`config.mk`:
```
export PLATFORM = ihp-sg13g2
export DESIGN_NAME = btn_event
export DESIGN_NICKNAME = d
export VERILOG_FILES = /design/src/rtl/btn_event.sv
export SDC_FILE = /design/constraint.sdc
export NUM_CORES = 1
export LEC_CHECK = 0
export ABC_AREA = 1
export ABC_CLOCK_PERIOD_IN_PS = 4340
export BUFFER_PORTS_ARGS = -buffer_cell sg13g2_buf_2
export CORE_MARGIN = 20
export CORE_UTILIZATION = 66
export CTS_BUF_LIST = sg13g2_buf_8
export DETAILED_ROUTE_END_ITERATION = 16
export GPL_ROUTABILITY_DRIVEN = 0
export GPL_TIMING_DRIVEN = 0
export PLACE_DENSITY_LB_ADDON = 0.1
export SYNTH_ARGS = -nofsm -noshare
export SYNTH_HDL_FRONTEND = slang
export SYNTH_SLANG_ARGS = --single-unit
```
`constraint.sdc`:
```
create_clock -name clk -period 4.34 [get_ports clk]
set_clock_uncertainty 0.05 [all_clocks]
set_input_delay 0.651 -clock clk [delete_from_list [all_inputs] [get_ports clk]]
set_output_delay 0.651 -clock clk [all_outputs]
set_load 0.005 [all_outputs]
```
`src/rtl/btn_event.sv`:
```
`default_nettype none
// +----------------------------------------------------------------------------+
// | btn_event: turns a debounced button level into press / short / long /      |
// | repeat / release pulses. Rev 1.0                                           |
// +----------------------------------------------------------------------------+
// "repeat" and "release" are reserved words in SystemVerilog, so those pulses
// are named rpt and rel.
module btn_event #(
  parameter int TICK_DIV     = 1250000,
  parameter int LONG_TICKS   = 40,
  parameter int REPEAT_TICKS = 8
) (
  input  logic clk,
  input  logic rst,
  input  logic bin,
  input  logic rep_en,
  output logic press,
  output logic short_press,
  output logic long_press,
  output logic rpt,
  output logic rel,
  output logic held
);

  localparam int TW = $clog2(TICK_DIV);
  localparam logic [TW-1:0] c_TICK_LAST = TW'(TICK_DIV - 1);
  localparam logic [TW-1:0] c_TICK_ONE  = TW'(1);
  localparam logic [7:0]    c_LONG_LAST = 8'(LONG_TICKS - 1);
  localparam logic [7:0]    c_REP_LAST  = 8'(REPEAT_TICKS - 1);

  typedef enum logic [1:0] {
    S_LOCK    = 2'd0,
    S_IDLE    = 2'd1,
    S_PRESSED = 2'd2,
    S_HELD    = 2'd3
  } state_t;

  state_t        r_state, w_state_nxt;
  logic [TW-1:0] r_tick, w_tick_nxt;
  logic [7:0]    r_hold, w_hold_nxt;
  logic [7:0]    r_rep, w_rep_nxt;
  logic          w_press, w_short, w_long, w_rpt, w_rel, w_held;
  logic          w_tick;

  assign w_tick = (r_tick == c_TICK_LAST);

  always_comb begin
    w_state_nxt = r_state;
    w_tick_nxt  = r_tick;
    w_hold_nxt  = r_hold;
    w_rep_nxt   = r_rep;
    w_press     = 1'b0;
    w_short     = 1'b0;
    w_long      = 1'b0;
    w_rpt       = 1'b0;
    w_rel       = 1'b0;
    case (r_state)
      S_LOCK: begin
        w_tick_nxt = '0;
        if (!bin) w_state_nxt = S_IDLE;
      end
      S_IDLE: begin
        w_tick_nxt = '0;
        w_hold_nxt = '0;
        w_rep_nxt  = '0;
        if (bin) begin
          w_press     = 1'b1;
          w_state_nxt = S_PRESSED;
        end
      end
      S_PRESSED: begin
        // Release wins over a coincident tick.
        if (!bin) begin
          w_rel       = 1'b1;
          w_short     = 1'b1;
          w_state_nxt = S_IDLE;
          w_tick_nxt  = '0;
          w_hold_nxt  = '0;
          w_rep_nxt   = '0;
        end else begin
          w_tick_nxt = w_tick ? '0 : r_tick + c_TICK_ONE;
          if (w_tick) begin
            if (r_hold == c_LONG_LAST) begin
              w_long      = 1'b1;
              w_state_nxt = S_HELD;
              w_rep_nxt   = '0;
            end else begin
              w_hold_nxt = r_hold + 8'd1;
            end
          end
        end
      end
      S_HELD: begin
        if (!bin) begin
          w_rel       = 1'b1;
          w_state_nxt = S_IDLE;
          w_tick_nxt  = '0;
          w_hold_nxt  = '0;
          w_rep_nxt   = '0;
        end else begin
          w_tick_nxt = w_tick ? '0 : r_tick + c_TICK_ONE;
          // Repeat cadence keeps running even while rep_en masks the pulse.
          if (w_tick) begin
            if (r_rep == c_REP_LAST) begin
              w_rep_nxt = '0;
              w_rpt     = rep_en;
            end else begin
              w_rep_nxt = r_rep + 8'd1;
            end
          end
        end
      end
      default: w_state_nxt = S_LOCK;
    endcase
    w_held = (w_state_nxt == S_PRESSED) || (w_state_nxt == S_HELD);
  end

  always_ff @(posedge clk) begin
    if (rst) begin
      r_state     <= S_LOCK;
      r_tick      <= '0;
      r_hold      <= '0;
      r_rep       <= '0;
      press       <= 1'b0;
      short_press <= 1'b0;
      long_press  <= 1'b0;
      rpt         <= 1'b0;
      rel         <= 1'b0;
      held        <= 1'b0;
    end else begin
      r_state     <= w_state_nxt;
      r_tick      <= w_tick_nxt;
      r_hold      <= w_hold_nxt;
      r_rep       <= w_rep_nxt;
      press       <= w_press;
      short_press <= w_short;
      long_press  <= w_long;
      rpt         <= w_rpt;
      rel         <= w_rel;
      held        <= w_held;
    end
  end

endmodule
`default_nettype wire

```
# --- Yosys cells after proc, flatten, opt, wreduce, memory -nomap -nowiden ---
# Cells that the tools add are included.
totals:
  ff_bits: 45
  inputBits: 4
  output_inout_bits: 6
  wordCells: 70
classes:
  add_sub_neg: 3
  n_eq_ne: 13
  n_mux: 24
  bitwise_logic: 7
  n_reduce_logical: 13
ops:
  columns: ["operator", "count"]
  rows:
  - ["$mux 8", 10]
  - ["$pmux 8 s3", 2]
  - ["$mux 21", 2]
  - ["$pmux 21 s2", 1]
  - ["$add 21x1->21 const B", 1]
  - ["$eq 21x21->1 const B", 1]
  - ["$add 8x1->8 const B", 2]
  - ["$ne 3x3->1 const B", 4]
  - ["$reduce_or 2->1", 6]
  - ["$mux 2", 5]
  - ["$eq 2x2->1 const B", 4]
  - ["$eq 8x3->1 const B", 1]
  - ["$eq 8x6->1 const B", 1]
  - ["$reduce_and 4->1", 2]
  - ["$not 1->1", 7]
  - ["$pmux 2 s3", 1]
  - ["$reduce_or 5->1", 1]
  - ["$reduce_or 4->1", 1]
  - ["$mux 1", 3]
  - ["$reduce_bool 3->1", 1]
  - ["$eq 2x1->1 const B", 1]
  - ["$logic_not 2->1", 1]
  - ["$ne 2x2->1 const B", 1]
  - ["$logic_or 1x1->1", 1]

# --- Depth between registers and ports, before layout ---
# Gate-level depths: netlist (run 1).
logic_depth:
  word_depth: 7
  depth_mapped: 12
  mapped_depth_nobuf: 12

# --- Worst setup path before layout (run 1) ---
# Ideal clock, no wire load.
synth_timing:
  path_kind: "input port to flip-flop"
  from: "input port rst"
  to: "register r_tick[10]"
  setup_time_ps: 132
  arrival_time_ps: 1425
  required_ps: 4158
  setup_slack_ps: 2733
  stages: 7
  path_buffers: 2
  path_cell_list: "buf_1 nor2_1 inv_1 nor2_1 inv_1 buf_1 nor3_1"
synth_rtl:
  columns: ["element", "line_no", "text"]
  rows:
  - ["from (decl)", "14", "input logic rst,"]
  - ["to (signal assigned)", "132", "r_tick <= w_tick_nxt;"]
  - ["to (decl)", "39", "logic [TW-1:0] r_tick, w_tick_nxt;"]

==> reports/qor.txt, run 1 <==
largest area contributor in the netlist - dfrbpq_1
drt total wl - 5300 µm
core area - 5450 µm²
Tmin final - 1.92 ns
Final Util - 82.7%
CTS tree - built
Crit Path Class - in -> reg
crit end category - flip-flop
Power Density - 183 nW/µm²
leading post-synthesis cells by cell area - dfrbpq_1, nor2_1, nor3_1, inv_1, nand2_1
worst slew pin tran - 0.260 ns
Post-route DRC - 0
max-fanout violation count - 0
vias - 1682
die span in y - 116 µm
Clk pin slew, worst setup/hold paths - 0.03 ns
Die W - 116 µm
Antenna Cells - 0
Slew Viols, Final - 0
Worst-Skew Late Latency - 0.17 ns
Seq cells post-synth - 44
Comb power frac - 2.2%
Buf+Inv Stages, Crit Path - 7
P_sw - 0.115 mW
Finish-stage setup viols - 0
most used cell, CP - buf_1
# fillers - 210
number of clock sinks - 44
Max Clk Rate - 522 MHz
commonest cells in the netlist - nor2_1, dfrbpq_1, inv_1
post-synthesis sequential area ratio - 56.0%
GR Util All Layers - 5.81%
Well Taps - 0
YS warnings - 1
CP required - 4.32 ns
internal power - 0.710 mW
Post-DP Area - 4270 µm²
pin count of the biggest net entering global routing - 9
Fin. Hold Viols - 0
Top delay family on crit path - buffers and inverters
Syn Area/Cell - 15.3 µm²
clock root cell - buf_8
total grt overflow - 0
TritonRoute pass-1 iters - 4
RSZ-0062 raised after global routing - no
layout cell share with drive strength beyond 1 - 7.17%
vias in the first global route - 1650
fin crit share - 44.2%
global-route wire length before repair - 9030 µm
setup repair bufs after CTS - 0
final hold slack - 0.231 ns
Crit path arrival time - 1.89 ns
deepest clock path buffer count - 2
Hold WC Path Type - reg -> reg
NumNets Final - 323
H-tree Lvls - 3
multi-input logic area - 1460 µm²
Reg power frac - 67.0%
setup_tns - 0 ns
status - completed
Yosys top cell area share - 56.0%
post-DP HPWL - 4150 µm
count leader, synth - nor2_1
Synth Cell Area - 3850 µm²
Leakage Power - 81.0 nW
number of buffers created by CTS - 9
Net Sw Frac - 14.0%
routed wire length per instance - 16.5 µm
Finished Cell Area - 4500 µm²
Antenna Violating Nets Remaining - 0
synth unique cells - 22
MaxCap Viol Count - 0
Area Overhead vs Synth - 17.0%
crit path cell chain - buf_1 -> buf_1 -> nor2_1 -> inv_1 -> nor2_1 -> inv_1 -> buf_1 -> buf_1 -> buf_1 -> nor3_1
Vias/cell - 5.24
Max-slew headroom - 89.6%
Syn Inst Count - 252
crit path max-delay cell type - nor2_1
cts repair resizes - 0
port bufs - 8
initial antenna violation count - 0
Reg area - 2160 µm²
Hold-fix buffers, CTS - 0
crit path launch type - primary input
CP max stage delay - 0.16 ns
post-layout power - 0.826 mW
Initial Util - 70.7%
Top FF cell, synth - dfrbpq_1
die area - 13500 µm²
io pins - 10
worst-path fanout max - 8
clock share of power - 30.8%
Worst VDD drop - 1.86 mV
Std-Cell Rows - 19
DRT iter0 DRCs - 62
power groups by stage:
stage	Combinational [mW]	Clock, mW	Sequential (mW)
final	0.0180	0.255	0.553
after global routing	0.0206	0.277	0.553
after CTS	0.0172	0.262	0.553
after detailed placement	0.0171	0	0.558
after global placement	0.0157	0	0.558
after floorplan	0.0118	0	0.558
area by class of cell:
cell class | count | area share [%]
tie cells | 44 | 7.09
flip-flops and latches | 44 | 47.9
inverters | 38 | 4.59
clock inverters | 4 | 0.483
repair buffers | 13 | 2.42
clock buffers | 9 | 4.71
plain buffers | 2 | 0.322
multi-input cells | 167 | 32.5
worst reg2reg max path, stage delays in order (launching register included):
cell	delay [ns]
dfrbpq_1	0.20
nand3_1	0.16
nor3_2	0.15
nand4_1	0.23
nor3_2	0.17
nand4_1	0.25
nor3_2	0.17
nand3_1	0.14
nand2b_2	0.05
nor2b_2	0.09
sequential cells by signal (all words and copies together), names as in the netlist:
name and cells:
r_hold 8, held 1, rpt 1, long_press 1
r_rep 8, rel 1, r_state 1, r_tick 21
press 1, short_press 1
worst paths after layout:
kind	cells after the start	endpoint	slack [ns]	startpoint
worst min-delay path	2	r_rep[1]	0.23	r_rep[1]
worst min register to register	2	r_rep[1]	0.23	r_rep[1]
worst max-delay path	10	r_tick[4]	2.42	rst
worst max register to register	9	r_tick[20]	2.55	r_tick[0]
cells in the final DEF, fill, tap and decap left out, drive strengths merged:
cell type | netlist | final
a21o | 1 | 1
a21oi | 11 | 11
a221oi | 1 | 1
and2 | 2 | 2
and3 | 3 | 3
buf | 2 | 24
dfrbpq | 44 | 44
inv | 38 | 42
nand2 | 20 | 20
nand2b | 1 | 1
nand3 | 8 | 8
nand3b | 3 | 3
nand4 | 4 | 4
nor2 | 54 | 54
nor2b | 7 | 7
nor3 | 37 | 37
nor4 | 6 | 6
o21ai | 9 | 9
tiehi | 1 | 44
routing by layer:
metal	wire length, µm	global-route usage, %
Metal2	2970	15.5
Metal3	2230	8.62
Metal4	102	0
Metal5	0	0
metrics by stage:
step | setup WS, ns | std cells
5_1_grt | 2.28 | 321
6_report | 2.42 | 321
3_5_place_dp | 2.25 | 308
4_1_cts | 2.43 | 321
2_1_floorplan | 2.73 | 295
3_3_place_gp | 2.47 | 303
logic make-up (layout without fill, tap and decap cells):
kind of cell / Yosys count / count (layout) / share of synthesized area [%]
other: 1 / 44 / 0.189
buffers and inverters: 40 / 66 / 5.75
AOI/OAI and AO/OA: 22 / 22 / 5.42
and+or+nand+nor: 145 / 145 / 32.6
DFF: 44 / 44 / 56.0
Note: power is estimated with default switching activity, not from simulation.
==> run 2, diff against run 1 <==
--- a/config.mk
+++ b/config.mk
@@ -5,11 +5,11 @@
 export SDC_FILE = /design/constraint.sdc
 export NUM_CORES = 1
 export LEC_CHECK = 0
-export ABC_AREA = 1
-export ABC_CLOCK_PERIOD_IN_PS = 4340
+export ABC_AREA = 0
+export ABC_CLOCK_PERIOD_IN_PS = 1900
 export BUFFER_PORTS_ARGS = -buffer_cell sg13g2_buf_2
 export CORE_MARGIN = 20
-export CORE_UTILIZATION = 66
+export CORE_UTILIZATION = 62
 export CTS_BUF_LIST = sg13g2_buf_8
 export DETAILED_ROUTE_END_ITERATION = 16
 export GPL_ROUTABILITY_DRIVEN = 0
==> constraint.sdc (replaced) <==
create_clock -name clk -period 1.9 [get_ports clk]
set_clock_uncertainty 0.05 [all_clocks]
set_input_delay 0.285 -clock clk [delete_from_list [all_inputs] [get_ports clk]]
set_output_delay 0.285 -clock clk [all_outputs]
set_load 0.005 [all_outputs]
==> run 2 against run 1 <==
Effect of this change:
- critical endpoint is now r_hold[3]
- via count is 8.4% higher
- largest cell class unchanged
- synthesized area is 7.6% higher
- non-clock buffer count is 11 higher
- critical path type is now reg -> reg
- worst hold slack hardly changed
==> reports/qor.txt, run 2 <==
status - completed
Syn Area/Cell - 16.2 µm² (+6.3%)
pin count of the biggest net entering global routing - 9 (unchanged)
vias in the first global route - 1842 (+12%)
synth unique cells - 29 (+32%)
Syn Inst Count - 255 (+1.2%)
Worst VDD drop - 10.8 mV (+480%)
most frequent cells in the layout - dfrbpq_1, tiehi, nor2_1
Max-slew headroom - 88.4% (-1.3 points)
worst slew pin tran - 0.291 ns (+0.0314 ns)
Tmin final - 1.75 ns
core area - 6130 µm² (+13%)
Area Overhead vs Synth - 16.7%
number of buffers created by CTS - 9 (unchanged)
setup ws final - 0.146 ns (-2.28 ns)
pre-CTS setup slack - -0.0611 ns (-2.31 ns)
post-layout power - 1.89 mW (+130%)
DRT iter0 DRCs - 68 (+9.7%)
MaxCap Viol Count - 0 (unchanged)
Top reg by flops - r_tick
TritonRoute pass-1 iters - 4 (unchanged)
vias - 1823 (+8.4%)
Post-DP Area - 4580 µm² (+7.2%)
Clk pin slew, worst setup/hold paths - 0.03 ns (about the same)
largest area contributor in the netlist - dfrbpq_1
Max Clk Rate - 570 MHz
fin crit share - 92.3%
cts repair resizes - 0 (unchanged)
deepest clock path buffer count - 2 (unchanged)
Crit path arrival time - 1.75 ns (-0.14 ns)
die span in y - 122 µm (+4.6%)
Seq cells post-synth - 44 (unchanged)
Hold-fix buffers, CTS - 0 (unchanged)
Leakage Power - 106 nW (+31%)
setup_tns - 0 ns (unchanged)
post-DP HPWL - 4630 µm (+11%)
final hold slack - 0.231 ns (+0.000383 ns)
leading post-synthesis cells by cell area - dfrbpq_1, nor2_1, nand2_1, xnor2_1, a21oi_1
Yosys top cell area share - 52.1% (-4.0 points)
CP required - 1.90 ns (-2.42 ns)
Well Taps - 0 (unchanged)
Post-route DRC - 0 (unchanged)
die area - 14800 µm² (+9.4%)
H-tree Lvls - 3 (unchanged)
max FFs per register - 21 (unchanged)
Finished Cell Area - 4830 µm² (+7.3%)
Initial Util - 67.5% (-3.1 points)
crit path launch type - flip-flop
NumNets Final - 331 (+2.5%)
Vias/cell - 5.54 (+5.7%)
Std-Cell Rows - 20 (+1)
commonest cells in the netlist - dfrbpq_1, nor2_1, nand2_1
Worst-Skew Late Latency - 0.17 ns (about the same)
Synth Cell Area - 4140 µm² (+7.6%)
Slew Viols, Final - 0 (unchanged)
number of clock sinks - 44 (unchanged)
CTS tree - built
post-synthesis sequential area ratio - 52.1% (-4.0 points)
clock root cell - buf_8
worst-path fanout max - 8 (unchanged)
io pins - 10 (unchanged)
GR Util All Layers - 6.26% (+0.45 points)
Antenna Cells - 0 (unchanged)
Hold WC Path Type - in -> reg
YS warnings - 1 (unchanged)
Power Density - 392 nW/µm² (+110%)
Largest regs - r_tick x21, r_hold x8, r_rep x8
port bufs - 8 (unchanged)
Antenna Violating Nets Remaining - 0 (unchanged)
Crit Path Class - reg -> reg
drt total wl - 6210 µm (+17%)
initial antenna violation count - 0 (unchanged)
global-route wire length before repair - 10400 µm (+15%)
layout cell share with drive strength beyond 1 - 6.99% (-0.17 points)
routed wire length per instance - 18.9 µm (+14%)
max-fanout violation count - 0 (unchanged)
Top FF cell, synth - dfrbpq_1
total grt overflow - 0 (unchanged)
Die W - 122 µm (+4.6%)
crit end category - flip-flop
Finish-stage setup viols - 0 (unchanged)
Fin. Hold Viols - 0 (unchanged)
count leader, synth - dfrbpq_1
## run 2: cell count changes in the layout (fill, tap and decap cells not counted), moves of 5 or more
cell / delta
a21oi_1: +6
nor2_1: -14
nand4_1: +7
xnor2_1: +11
nor2b_1: -5
buf_1: +8
nand3_1: +7
inv_1: -23
nor3_1: -24
nand2b_1: +12
xor2_1: +10
and4_1: +5
## run 2: layout make-up
class | count | area [µm²]
Timing Repair Buffer | 18 | 147
Multi-Input combinational cell | 187 | 1830
Clock inverter | 4 | 21.8
Sequential cell | 44 | 2160
Buffer | 8 | 61.7
Fill cell | 245 | 1300
Clock buffer | 9 | 212
Tie cell | 44 | 319
Inverter | 15 | 81.6
## run 2: final timing paths
kind	start	end	slack (ns)	cells after the start
setup / recovery	r_tick[0]	r_hold[3]	0.15	9
hold / removal	rst	short_press	0.23	2
setup reg to reg	r_tick[0]	r_hold[3]	0.15	9
hold reg to reg	r_hold[6]	r_hold[6]	0.28	1
## run 2: timing repair
item | 4_1_cts | 5_1_grt
setup buffers | 1 | 2
endpoints found under the setup margin | 4 | 4
pin swaps | 1 | 1
## run 2: metrics by stage
stage | instances | utilization, %
6_report | 329 | 78.8
5_1_grt | 329 | 78.8
4_1_cts | 327 | 78.6
3_5_place_dp | 313 | 74.6
3_3_place_gp | 306 | 73.8
2_1_floorplan | 298 | -
## run 2: power by group
part	total [mW]	switching, mW	internal (mW)
clock	0.584	0.230	0.354
sequential	1.26	0.000951	1.26
combinational	0.0503	0.0363	0.0140
## run 2: critical path: stages, from the launching register on
cell	delay, ns
dfrbpq_1	0.23
nand4_1	0.22
nor4_2	0.19
nand4_1	0.16
a221oi_1	0.19
buf_2	0.13
buf_2	0.09
buf_1	0.15
nand4_1	0.15
nand2b_1	0.06
## run 2: logic make-up (layout without fill, tap and decap cells)
logic type / after synthesis / count (layout) / synth area share [%]
mux: 1 / 1 / 0.438
simple gates: 134 / 134 / 29.1
flops: 44 / 44 / 52.1
compound gates: 31 / 31 / 7.36
xor+xnor: 21 / 21 / 7.36
buf+inv: 23 / 54 / 3.46
other cells: 1 / 44 / 0.175
## run 2: per-layer routing
| layer | global-route usage (%) | wire length (µm) | up-vias |
|---|---|---|---|
| Metal5 | 0 | 0 | - |
| Metal3 | 9.49 | 2600 | 22 |
| Metal1 | - | - | 1001 |
| Metal2 | 16.4 | 3530 | 800 |
| Metal4 | 0 | 79 | 0 |
==> run 3, diff against run 2 <==
--- a/config.mk
+++ b/config.mk
@@ -6,10 +6,10 @@
 export NUM_CORES = 1
 export LEC_CHECK = 0
 export ABC_AREA = 0
-export ABC_CLOCK_PERIOD_IN_PS = 1900
+export ABC_CLOCK_PERIOD_IN_PS = 2200
 export BUFFER_PORTS_ARGS = -buffer_cell sg13g2_buf_2
 export CORE_MARGIN = 20
-export CORE_UTILIZATION = 62
+export CORE_UTILIZATION = 66
 export CTS_BUF_LIST = sg13g2_buf_8
 export DETAILED_ROUTE_END_ITERATION = 16
 export GPL_ROUTABILITY_DRIVEN = 0
==> constraint.sdc (replaced) <==
create_clock -name clk -period 2.2 [get_ports clk]
set_clock_uncertainty 0.05 [all_clocks]
set_input_delay 0.33 -clock clk [delete_from_list [all_inputs] [get_ports clk]]
set_output_delay 0.33 -clock clk [all_outputs]
set_load 0.005 [all_outputs]
==> run 3 against run 2 <==
Effect of this change:
- sequential share of layout area rose by 0.22 points
- register-to-register slack improved by 0.09 ns
- die area fell by 4.1%
- global-route usage rose by 0.44 points
- routed wire length rose by 0.69%
- critical path depth fell by 1
- clock-buffer cell count did not move
- core utilization rose by 2.0 points
- critical path type unchanged
- largest power group unchanged
- highest routed layer unchanged
==> reports/qor.txt, run 3 (synthesis gave the netlist of run 2 again) <==
Hold-fix buffers, CTS - 0 (unchanged)
Final Util - 80.8% (+2.0 points)
Crit Path Class - reg -> reg
worst-path fanout max - 8 (unchanged)
clock root cell - buf_8
DRT iter0 DRCs - 102 (+50%)
worst hold path cell count - 2 (unchanged)
crit end category - flip-flop
Well Taps - 0 (unchanged)
Post-route DRC - 0 (unchanged)
global-route wire length before repair - 10700 µm (+3.2%)
fin crit share - 89.4% (-2.9 points)
drt total wl - 6250 µm (+0.69%)
Reg2Reg Setup Slack - 0.23 ns (+0.09 ns)
worst r2r src - r_tick[0]
Power Density - 340 nW/µm² (-13%)
status - completed
Fin. Hold Viols - 0 (unchanged)
MaxCap Viol Count - 0 (unchanged)
Clk pin slew, worst setup/hold paths - 0.03 ns (about the same)
die area - 14200 µm² (-4.1%)
setup_tns - 0 ns (unchanged)
final hold slack - 0.265 ns (+0.0340 ns)
Area Overhead vs Synth - 16.2%
hold endpoint - rpt
Vias/cell - 5.82 (+5.0%)
RSZ-0062 raised after global routing - no
H-tree Lvls - 3 (unchanged)
worst slew pin tran - 0.330 ns (+0.0393 ns)
post-DP HPWL - 4770 µm (+3.1%)
Antenna Violating Nets Remaining - 0 (unchanged)
crit path launch type - flip-flop
core area - 5950 µm² (-3.0%)
io pins - 10 (unchanged)
Max-slew headroom - 86.8% (-1.6 points)
die span in y - 119 µm (-2.1%)
port bufs - 8 (unchanged)
Finish-stage setup viols - 0 (unchanged)
TritonRoute pass-1 iters - 4 (unchanged)
total grt overflow - 0 (unchanged)
Worst R2R Path Depth - 8 (-1)
number of clock sinks - 44 (unchanged)
max-fanout violation count - 0 (unchanged)
Hold WC Path Type - in -> reg
Top reg by flops - r_tick
Slew Viols, Final - 0 (unchanged)
Hold Crit Start - rep_en
max FFs per register - 21 (unchanged)
Max Clk Rate - 509 MHz (-11%)
Tmin final - 1.97 ns (+0.212 ns)
setup repair bufs after CTS - 0 (-1)
Worst-Skew Late Latency - 0.17 ns (about the same)
Crit path arrival time - 1.97 ns (+0.22 ns)
cts repair resizes - 0 (unchanged)
deepest clock path buffer count - 2 (unchanged)
Antenna Cells - 0 (unchanged)
initial antenna violation count - 0 (unchanged)
pin count of the biggest net entering global routing - 9 (unchanged)
most frequent cells in the layout - dfrbpq_1, tiehi, nor2_1
routed wire length per instance - 19.2 µm (+1.6%)
post-layout power - 1.64 mW (-14%)
Worst VDD drop - 2.07 mV (-81%)
CP required - 2.20 ns (+0.30 ns)
NumNets Final - 328 (-0.91%)
number of buffers created by CTS - 9 (unchanged)
Leakage Power - 92.5 nW (-13%)
r2r endpoint - r_hold[1]
Initial Util - 69.6% (+2.1 points)
Die W - 119 µm (-2.1%)
layout cell share with drive strength beyond 1 - 6.75% (-0.24 points)
GR Util All Layers - 6.69% (+0.44 points)
Std-Cell Rows - 20 (unchanged)
vias - 1897 (+4.1%)
Largest regs - r_tick x21, r_hold x8, r_rep x8
vias in the first global route - 1947 (+5.7%)
CTS tree - built
[run 3: worst max-delay path: stages (launching register included)]
cell      delay, ns
dfrbpq_1       0.24
nand4_1        0.23
nor4_2         0.19
nand4_1        0.30
a221oi_1       0.31
buf_2          0.16
buf_1          0.16
a21oi_1        0.11
nand2b_1       0.10
[run 3: through the flow]
step	area (µm²)	setup WS, ns	instances
2_1_floorplan	4450	0.706	298
3_3_place_gp	4530	0.418	306
3_5_place_dp	4580	0.238	313
4_1_cts	4810	0.237	326
5_1_grt	4810	0.0664	326
6_report	4810	0.233	326
[run 3: layout make-up]
cell class	count	area (µm²)
Inverter	15	81.6
Clock inverter	4	21.8
Buffer	8	61.7
Timing Repair Buffer	15	123
Tie cell	44	319
Clock buffer	9	212
Sequential cell	44	2160
Fill cell	248	1140
Multi-Input combinational cell	187	1830
[run 3: how the worst max path moves through the flow]
| stage | start | slack (ns) | end |
|---|---|---|---|
| finish | r_tick[0] | 0.23 | r_hold[1] |
| global route | r_tick[0] | 0.07 | r_hold[1] |
| CTS | r_tick[0] | 0.24 | r_hold[1] |
| detailed placement | r_tick[0] | 0.24 | r_hold[1] |
| global placement | r_tick[0] | 0.42 | r_hold[7] |
| floorplan | r_tick[0] | 0.71 | r_hold[1] |
[run 3: report_power, final]
group          internal, mW  total (mW)  switching [mW]
sequential             1.09        1.09        0.000825
clock                 0.306       0.506           0.201
combinational        0.0111      0.0420          0.0309
total                  1.40        1.64           0.232
[run 3: metal layers]
metal	vias to the layer above	GRT usage [%]	routed length, µm
Metal4	0	0	262
Metal3	59	9.53	2520
Metal1	998	-	-
Metal5	-	0	0
Metal2	840	18.4	3470
